[src/rtl/dcache_pkg.sv]
// Shared data-cache definitions: miss FSM states and default geometry.
package dcache_pkg;

  // Miss handler states.
  typedef enum logic [1:0] {
    ST_IDLE = 2'd0,
    ST_WB   = 2'd1,
    ST_RD   = 2'd2,
    ST_DONE = 2'd3
  } refill_state_e;

  // Default geometry, shared with the cache arrays and the hazard unit.
  localparam int unsigned DEF_ADDR_W     = 32;
  localparam int unsigned DEF_LINE_WORDS = 4;

endpackage

[src/rtl/dcache_refill_ctrl.sv]
// Data-cache miss handler: optional dirty-victim writeback, then line refill
// from a word-addressed one-cycle synchronous memory, with pipeline stall.
module dcache_refill_ctrl
  import dcache_pkg::*;
#(
  parameter int unsigned ADDR_W     = DEF_ADDR_W,
  parameter int unsigned LINE_WORDS = DEF_LINE_WORDS,
  parameter int unsigned OFF_W      = $clog2(LINE_WORDS)
) (
  input  logic              clk,
  input  logic              rst,
  input  logic              miss_req,
  input  logic [ADDR_W-1:0] miss_addr,
  input  logic              victim_dirty,
  input  logic [ADDR_W-1:0] victim_addr,
  output logic [OFF_W-1:0]  wb_idx,
  input  logic [31:0]       wb_data,
  output logic              fill_we,
  output logic [OFF_W-1:0]  fill_idx,
  output logic [31:0]       fill_data,
  output logic              fill_done,
  output logic              busy,
  output logic              mem_en,
  output logic              mem_we,
  output logic [ADDR_W-1:0] mem_addr,
  output logic [31:0]       mem_wdata,
  input  logic [31:0]       mem_rdata
);

  // Counter end points: writeback stops at the last word, the read phase
  // runs one extra cycle to catch the final word's read data.
  localparam logic [OFF_W:0]    CNT_ONE     = (OFF_W+1)'(1);
  localparam logic [OFF_W:0]    CNT_WB_LAST = (OFF_W+1)'(LINE_WORDS - 1);
  localparam logic [OFF_W:0]    CNT_RD_END  = (OFF_W+1)'(LINE_WORDS);
  localparam logic [OFF_W-1:0]  IDX_ONE     = OFF_W'(1);
  localparam logic [ADDR_W-1:0] OFF_MASK    = ADDR_W'(LINE_WORDS - 1);

  refill_state_e     state_q, state_d;
  logic [OFF_W:0]    cnt_q, cnt_d;
  logic [ADDR_W-1:0] fill_base_q, fill_base_d;
  logic [ADDR_W-1:0] wb_base_q, wb_base_d;

  // State, burst counter and latched line bases; reset aborts any burst.
  always_ff @(posedge clk or negedge rst) begin
    if (!rst) begin
      state_q     <= ST_IDLE;
      cnt_q       <= '0;
      fill_base_q <= '0;
      wb_base_q   <= '0;
    end else begin
      state_q     <= state_d;
      cnt_q       <= cnt_d;
      fill_base_q <= fill_base_d;
      wb_base_q   <= wb_base_d;
    end
  end

  // Next-state, counter sequencing and per-state memory/fill outputs.
  always_comb begin
    state_d     = state_q;
    cnt_d       = cnt_q;
    fill_base_d = fill_base_q;
    wb_base_d   = wb_base_q;
    wb_idx      = '0;
    fill_we     = 1'b0;
    fill_idx    = '0;
    fill_data   = 32'h0000_0000;
    fill_done   = 1'b0;
    mem_en      = 1'b0;
    mem_we      = 1'b0;
    mem_addr    = '0;
    mem_wdata   = 32'h0000_0000;
    case (state_q)
      ST_IDLE: begin
        if (miss_req) begin
          fill_base_d = miss_addr & ~OFF_MASK;
          wb_base_d   = victim_addr;
          cnt_d       = '0;
          state_d     = victim_dirty ? ST_WB : ST_RD;
        end else begin
          state_d = ST_IDLE;
        end
      end
      ST_WB: begin
        mem_en    = 1'b1;
        mem_we    = 1'b1;
        mem_addr  = wb_base_q + ADDR_W'(cnt_q);
        wb_idx    = cnt_q[OFF_W-1:0];
        mem_wdata = wb_data;
        if (cnt_q == CNT_WB_LAST) begin
          cnt_d   = '0;
          state_d = ST_RD;
        end else begin
          cnt_d = cnt_q + CNT_ONE;
        end
      end
      ST_RD: begin
        // Read word cnt while installing the word read in the previous cycle.
        if (cnt_q < CNT_RD_END) begin
          mem_en   = 1'b1;
          mem_addr = fill_base_q + ADDR_W'(cnt_q);
        end else begin
          mem_en = 1'b0;
        end
        if (cnt_q != '0) begin
          fill_we   = 1'b1;
          fill_idx  = cnt_q[OFF_W-1:0] - IDX_ONE;
          fill_data = mem_rdata;
        end else begin
          fill_we = 1'b0;
        end
        if (cnt_q == CNT_RD_END) begin
          cnt_d   = '0;
          state_d = ST_DONE;
        end else begin
          cnt_d = cnt_q + CNT_ONE;
        end
      end
      ST_DONE: begin
        fill_done = 1'b1;
        state_d   = ST_IDLE;
      end
      default: begin
        cnt_d   = '0;
        state_d = ST_IDLE;
      end
    endcase
  end

  // Stall follows the request immediately and holds until the line is in.
  assign busy = miss_req | (state_q != ST_IDLE);

endmodule
[config.mk]
export PLATFORM = ihp-sg13g2
export DESIGN_NAME = dcache_refill_ctrl
export DESIGN_NICKNAME = d
export VERILOG_FILES = /design/src/rtl/dcache_pkg.sv /design/src/rtl/dcache_refill_ctrl.sv
export SDC_FILE = /design/constraint.sdc
export NUM_CORES = 1
export LEC_CHECK = 0
export BUFFER_PORTS_ARGS = -buffer_cell sg13g2_buf_2
export CORE_UTILIZATION = 44
export DETAILED_ROUTE_END_ITERATION = 8
export PLACE_DENSITY = 0.89
export SETUP_SLACK_MARGIN = 0.4
export SLEW_MARGIN = 10
export SYNTH_ARGS = -nofsm -noshare
export SYNTH_HDL_FRONTEND = slang
export SYNTH_SLANG_ARGS = --single-unit
[constraint.sdc]
create_clock -name clk -period 1.35 [get_ports clk]
set_input_delay 0.2025 -clock clk [delete_from_list [all_inputs] [get_ports clk]]
set_output_delay 0.2025 -clock clk [all_outputs]
set_load 0.05 [all_outputs]
==> reports/qor.yml, run 1 <==
outcome: "finished with violations"
violations: "max-fanout violations, negative setup slack"
synthCells: 476
io_pins: 237
max-cap-violations: 0
netlist.area_leader.share: 0.426
fin_cells: 868
gp_congestion: 0.589
wl_per_cell_um: 34.6
drive_gt1_frac: 0.509
clock_path_buffers: 2
leakage_nw: 391
htreeDepth: 4
diodes: 0
critical_path.max_stage_delay_ps: 200
ys_seq_elements: 67
fin_crit_sh: 1.48
die_h_um: 167
hold_violations: 0
ys_seq_area_frac: 0.426
r2r-start: "state_q[1]"
yosys.cell_types.count: 31
grt_pass1_vias: 4975
startpoint_type: "flip-flop"
first_pass_iters: 5
vias_per_cell: 6.46
cts_buffers: 17
combPwrFrac: 0.603
seqPwrFrac: 0.298
intPower_w: 0.00962
fp.dieArea_um2: 28000
worstSetupPathType: "flip-flop to primary output"
ir_drop_mv: 23.2
drv_fanout: 1
start_util: 0.454
clock_skew_ps: 4.09
clock-sinks: 67
path_common_cell: "buf_1"
cts_tree: "built"
yosysTopAreaCell: "dfrbpq_1"
metal4_usage: 0.00455
drc_errors: 0
core_um2: 17000
cp-startpoint: "wb_base_q[1]"
fp.dieW_um: 167
slew_viol_final: 0
syn_area_um2: 7710
power_density_nw_per_um2: 1130
grtUsagemetal2: 0.333
top_usage_layer: "Metal2"
cp.arrival_ps: 1800
vias: 5605
switching_share: 0.384
hpwl_um: 19100
core.rowCount: 34
cts_root_buf: "buf_4"
grt_pass1_wl_um: 37900
grtUsagemetal3: 0.168
n_tap_cell: 0
critPathCaptureType: "primary output"
clkTransAtPathRegs_ps: 30
synth_area_leaders: "dfrbpq_1 43%, mux2_1 14%, and2_1 9.2%, o21ai_1 4.8%, nand4_1 3.8%"
slew_headroom: 0.904
synth_warnings: 1
period_needed_ps: 2000
critical-path-slowest-cell: "dfrbpq_2"
min_from: "miss_addr[14]"
antenna_left: 0
dp.cells: 782
setup_slack_ps: -652
antenna_found_initial: 0
gr-total-overflow: 0
synth_nets: 608
portBuffers: 234
worstPathRequired_ps: 1150
crit_fanout: 3
rsz0062_at_grt: "yes"
clkPwrFrac: 0.100
power_switching_w: 0.00601
dp_slack_ps: -202
grt_max_degree: 17
hold_buffers: 0
worst_pin_slew_ps: 241
synth_area_per_cell_um2: 16.2
holdCritPathClass: "primary input to flip-flop"
setup_viol: 99
fmax_mhz: 500
clk_latency_ps: 340
crit_chain: "a22oi_1, buf_1, buf_1, buf_1, buf_1, buf_1, buf_1, buf_1, nor2_2, xor2_1, a22oi_1, o21ai_1, buf_4"
syn_to_final_growth_pct: 79.0
routed_wl_um: 30100
fin_nets: 989
drtIter0Drc: 601
grt_usage: 0.121
[critical path, delay by kind of cell, from the launching register on]
family	cells	cell delay, ps
simple gates	1	60
xor+xnor	1	150
flops	1	200
compound gates	3	380
buf+inv	8	670
[cells by family after synthesis]
| group | count (synthesis) | synth area share |
|---|---|---|
| flip-flops | 67 | 0.426 |
| multiplexers | 62 | 0.146 |
| buffers and inverters | 47 | 0.0509 |
| AO/OA/AOI/OAI | 55 | 0.0673 |
| AND/OR/NAND/NOR | 223 | 0.268 |
| XOR/XNOR | 22 | 0.0414 |
[power by group through the flow]
| stage | clock (W) | combinational (W) | sequential, W |
|---|---|---|---|
| finish | 0.00156 | 0.00942 | 0.00465 |
| global route | 0.00166 | 0.00980 | 0.00473 |
| CTS | 0.00153 | 0.00759 | 0.00459 |
| detailed placement | 0 | 0.00630 | 0.00459 |
| global placement | 0 | 0.00613 | 0.00453 |
| floorplan | 0 | 0.00473 | 0.00447 |
[final timing paths]
path | endpoint | slack [ps] | cells after the start
min in group asynchronous | fill_base_q[17] | 240 | 2
max reg2reg | fill_base_q[7] | 240 | 7
max in group asynchronous | fill_base_q[12] | 770 | 3
max | mem_addr[2] | -650 | 13
min reg2reg | fill_base_q[31] | 330 | 1
min | fill_base_q[14] | 60 | 2
[layout by cell type, fill, tap and decap left out, types with 3 or more instances in the layout]
cell type	count
nand2b_1	6
nor3_1	3
buf_1	80
mux2_1	61
nor2_1	8
xnor2_1	3
xor2_1	19
nor2b_1	4
nand2_2	8
nand3_1	25
nand4_1	27
buf_16	14
and2_2	65
or4_1	8
o21ai_1	41
nor4_2	3
buf_2	165
buf_8	121
inv_4	4
nand2_1	31
a22oi_1	7
and2_1	13
dfrbpq_2	10
nor2_2	10
a21oi_1	4
buf_4	37
dfrbpq_1	57
and3_1	3
inv_1	18
[cell usage after synthesis]
cell	instances
buf_8	1
and3_1	3
or2_1	2
and4_1	1
nand2b_1	7
inv_1	9
buf_2	7
mux2_2	1
nand2_1	39
nor2_2	1
buf_16	1
nor4_1	4
nand4_1	27
a21o_1	2
buf_1	29
or4_1	8
o21ai_1	41
nor3_1	3
a21oi_1	5
xor2_1	19
mux2_1	61
nand3_1	25
nor2b_1	4
and2_1	78
or3_1	2
a22oi_1	7
nor3_2	1
xnor2_1	3
nor2_1	17
dfrbpq_1	67
nor4_2	1
[per-layer routing]
layer	vias up	part of all wire	routed length, um
Metal4	12	0.085	2550
Metal3	394	0.37	11100
Metal5	-	0.0012	37
Metal2	2711	0.55	16400
Metal1	2488	-	-
[through the flow]
stage | TNS, ps | area, um2 | hold WS (ps) | util | total power [W]
floorplan | -2720 | 8260 | 300 | - | 0.00920
global placement | -1490 | 10500 | 318 | 0.620 | 0.0107
detailed placement | -2880 | 10500 | 320 | 0.620 | 0.0109
CTS | -20850 | 12200 | 46.3 | 0.718 | 0.0137
global route | -32150 | 13800 | 25.1 | 0.813 | 0.0162
finish | -22550 | 13800 | 60.0 | 0.813 | 0.0156
[area by class of cell]
class                   count  area (um2)
clock buffers              17         392
inverters                   9        70.8
flip-flops and latches     67        3300
multi-input cells         362        4250
fillers                   549        3170
clock inverters            13        70.8
repair buffers            400        5710
[registers in the layout, indices dropped and copies added, names as in the netlist]
signal,flops
state_q,2
wb_base_q,32
fill_base_q,30
cnt_q,3
[timing repair]
action                                  in CTS  in global routing
setup buffers                               23                 33
gates resized for setup                    188                159
endpoints found under the setup margin     171                170
pin swaps                                   36                 49
Power figures use the tool's default switching activity.
==> run 2, diff against run 1 <==
BUFFER_PORTS_ARGS = not set   (was -buffer_cell sg13g2_buf_2)
CORE_UTILIZATION = 45   (was 44)
DONT_BUFFER_PORTS = 1   (was not set)
PLACE_DENSITY = 0.74   (was 0.89)
==> run 2 against run 1 <==
  * The run ends with negative hold slack, max-fanout violations, negative setup slack unresolved
  * Fmax up 8.0%
  * Hold slack got worse by 77 ps
  * Final cell count is 14% lower
  * Setup slack improved by 150 ps
  * Global-route usage decreased by 0.73 points
  * Critical path depth down 6
  * Die area decreased by 1.8%
  * Sequential power shrank 1%
  * First-iteration DRC count is 25% lower
  * Via count fell by 16%
  * Core utilization decreased by 2.4 points
  * Routed wire length down 15%
  * Largest cell class unchanged
==> reports/qor.yml, run 2 (same netlist as run 1, synthesis figures left out) <==
cp-startpoint: "wb_base_q[10]"
path_common_cell: "nand3_1"
io_pins: 237  # unchanged
drv_fanout: 1  # unchanged
gr-total-overflow: 0  # unchanged
clock_skew_ps: 7.02  # +2.92 ps
holdCritPathClass: "primary input to async pin"
cp.arrival_ps: 1650  # -150 ps
grt_max_degree: 47  # +30
critical_path.max_stage_delay_ps: 220  # +20 ps
antenna_found_initial: 0  # unchanged
setup_viol: 98  # -1.0%
cts_root_buf: "buf_4"
n_tap_cell: 0  # unchanged
worst-path-stages: 7  # -6
tns_ps: -19400  # +3150 ps
rsz0062_at_grt: "yes"
switching_share: 0.368  # -0.0163
crit_fanout: 6  # +3
fp.dieW_um: 166  # -0.88%
startpoint_type: "flip-flop"
worstSetupPathType: "flip-flop to primary output"
clock-sinks: 67  # unchanged
portBuffers: 0  # -100%
hpwl_um: 16600  # -13%
vias: 4689  # -16%
htreeDepth: 4  # unchanged
largest_register_ffs: 32  # unchanged
setup_slack_ps: -504  # +148 ps
rr_worst_depth: 8  # +1
vias_per_cell: 6.26  # -3.1%
core.rowCount: 34  # unchanged
fin_crit_sh: 1.37  # -0.110
clkPwrFrac: 0.098  # -0.002
clk_latency_ps: 330  # about the same
drc_errors: 0  # unchanged
layout_commonest_cell: "buf_8"
combPwrFrac: 0.606  # +0.003
intPower_w: 0.00982  # +2.0%
syn_to_final_growth_pct: 71.7
grt_pass1_wl_um: 35400  # -6.6%
first_pass_iters: 5  # unchanged
critPathCaptureType: "primary output"
power_switching_w: 0.00572  # -4.8%
cts_tree: "built"
grt_usage: 0.114  # -0.00727
diodes: 0  # unchanged
drtIter0Drc: 450  # -25%
outcome: "finished with violations"
worstPathRequired_ps: 1150  # about the same
slew_viol_final: 0  # unchanged
clkTransAtPathRegs_ps: 30  # about the same
fmax_mhz: 539  # +8.0%
clock_path_buffers: 2  # unchanged
antenna_left: 0  # unchanged
hold_violations: 44  # +44
die_h_um: 166  # -0.88%
fin_hold_ws_ps: -17.5  # -77.5 ps
violations: "negative hold slack, max-fanout violations, negative setup slack"
worst_pin_slew_ps: 251  # +9.81 ps
critical_path.top_delay_family: "simple AND/OR/NAND/NOR gates"
critPathBufInv: 2  # -6
r2r-start: "state_q[1]"
cts_buffers: 17  # unchanged
slew_headroom: 0.900  # -0.00391
power_density_nw_per_um2: 1170  # +3.6%
seqPwrFrac: 0.296  # -0.002
ir_drop_mv: 14.5  # -38%
drive_gt1_frac: 0.344  # -0.165
mostFrequentLayoutCells: "86 x buf_8, 84 x buf_1, 66 x dlygate4sd3_1"
top_regs: "wb_base_q (32), fill_base_q (30), cnt_q (3)"
max-cap-violations: 0  # unchanged
fp.dieArea_um2: 27500  # -1.8%
gp_congestion: 0.639  # +8.5%
total_power_w: 0.0155  # -0.60%
fin_nets: 870  # -12%
period_needed_ps: 1850  # -148 ps
critical-path-slowest-cell: "nand4_1"
core_um2: 16800  # -1.1%
crit_chain: "nand4_1, nor4_2, buf_2, nand3_1, o21ai_1, nand3_1, buf_8"
wl_per_cell_um: 34.2  # -1.3%
routed_wl_um: 25600  # -15%
grt_pass1_vias: 4470  # -10%
start_util: 0.459  # +0.00501
leakage_nw: 408  # +4.3%
regMostFlops: "wb_base_q"
## run 2: changes by cell type in the layout (fill, tap and decap cells not counted), moves of 4 or more
cell           delta
buf_4            -25
dlygate4sd3_1    +66
buf_1             +4
buf_16           +18
buf_8            -35
buf_2           -147
## run 2: repair_timing
item,CTS,global route
endpoints found under the setup margin,155,182
hold endpoints to repair,78,8
resized for setup,115,99
hold buffers,58,8
setup buffers,34,29
pin swaps,65,61
## run 2: stage by stage
step	cell area (um2)	utilization	instances	hold WS [ps]	setup WS (ps)
2_1_floorplan	8260	-	476	300	-179
3_3_place_gp	9280	0.553	587	312	-105
3_5_place_dp	9280	0.553	587	318	-177
4_1_cts	11800	0.702	709	0.685	-483
5_1_grt	13200	0.789	749	2.00	-631
6_report	13200	0.789	749	-17.5	-504
## run 2: final timing paths
path / to / slack [ps]
min reg2reg: fill_base_q[30] / 320
min: fill_base_q[30] / -20
min in group clk: state_q[0] / 80
max in group asynchronous: fill_base_q[20] / 470
max: mem_addr[24] / -500
max reg2reg: fill_base_q[26] / 200
## run 2: area by class of cell
| cell class | instances | area [um2] |
|---|---|---|
| Inverter | 9 | 78.0 |
| Clock buffer | 17 | 392 |
| Multi-Input combinational cell | 362 | 4280 |
| Timing Repair Buffer | 281 | 5110 |
| Fill cell | 594 | 3550 |
| Sequential cell | 67 | 3300 |
| Clock inverter | 13 | 70.8 |
## run 2: worst register-to-register path, stage by stage, from the launching register on
cell and delay [ps]:
dfrbpq_2 210, buf_8 90, buf_8 70, nor2_2 70, buf_1 100, nand2_2 100
buf_8 130, buf_16 90, mux2_1 160
## run 2: power groups by stage
| stage | Clock [W] | Sequential (W) | Combinational (W) |
|---|---|---|---|
| global placement | 0 | 0.00452 | 0.00658 |
| detailed placement | 0 | 0.00455 | 0.00671 |
| floorplan | 0 | 0.00447 | 0.00473 |
| global route | 0.00164 | 0.00469 | 0.00984 |
| finish | 0.00152 | 0.00460 | 0.00941 |
| CTS | 0.00154 | 0.00455 | 0.00798 |
## run 2: per-layer routing
layer   vias to the layer above  global-route usage  wire (um)
Metal5                        -                   0          0
Metal2                     2208               0.315      14200
Metal4                        0             0.00181       1410
Metal1                     2244                   -          -
Metal3                      237               0.158       9970
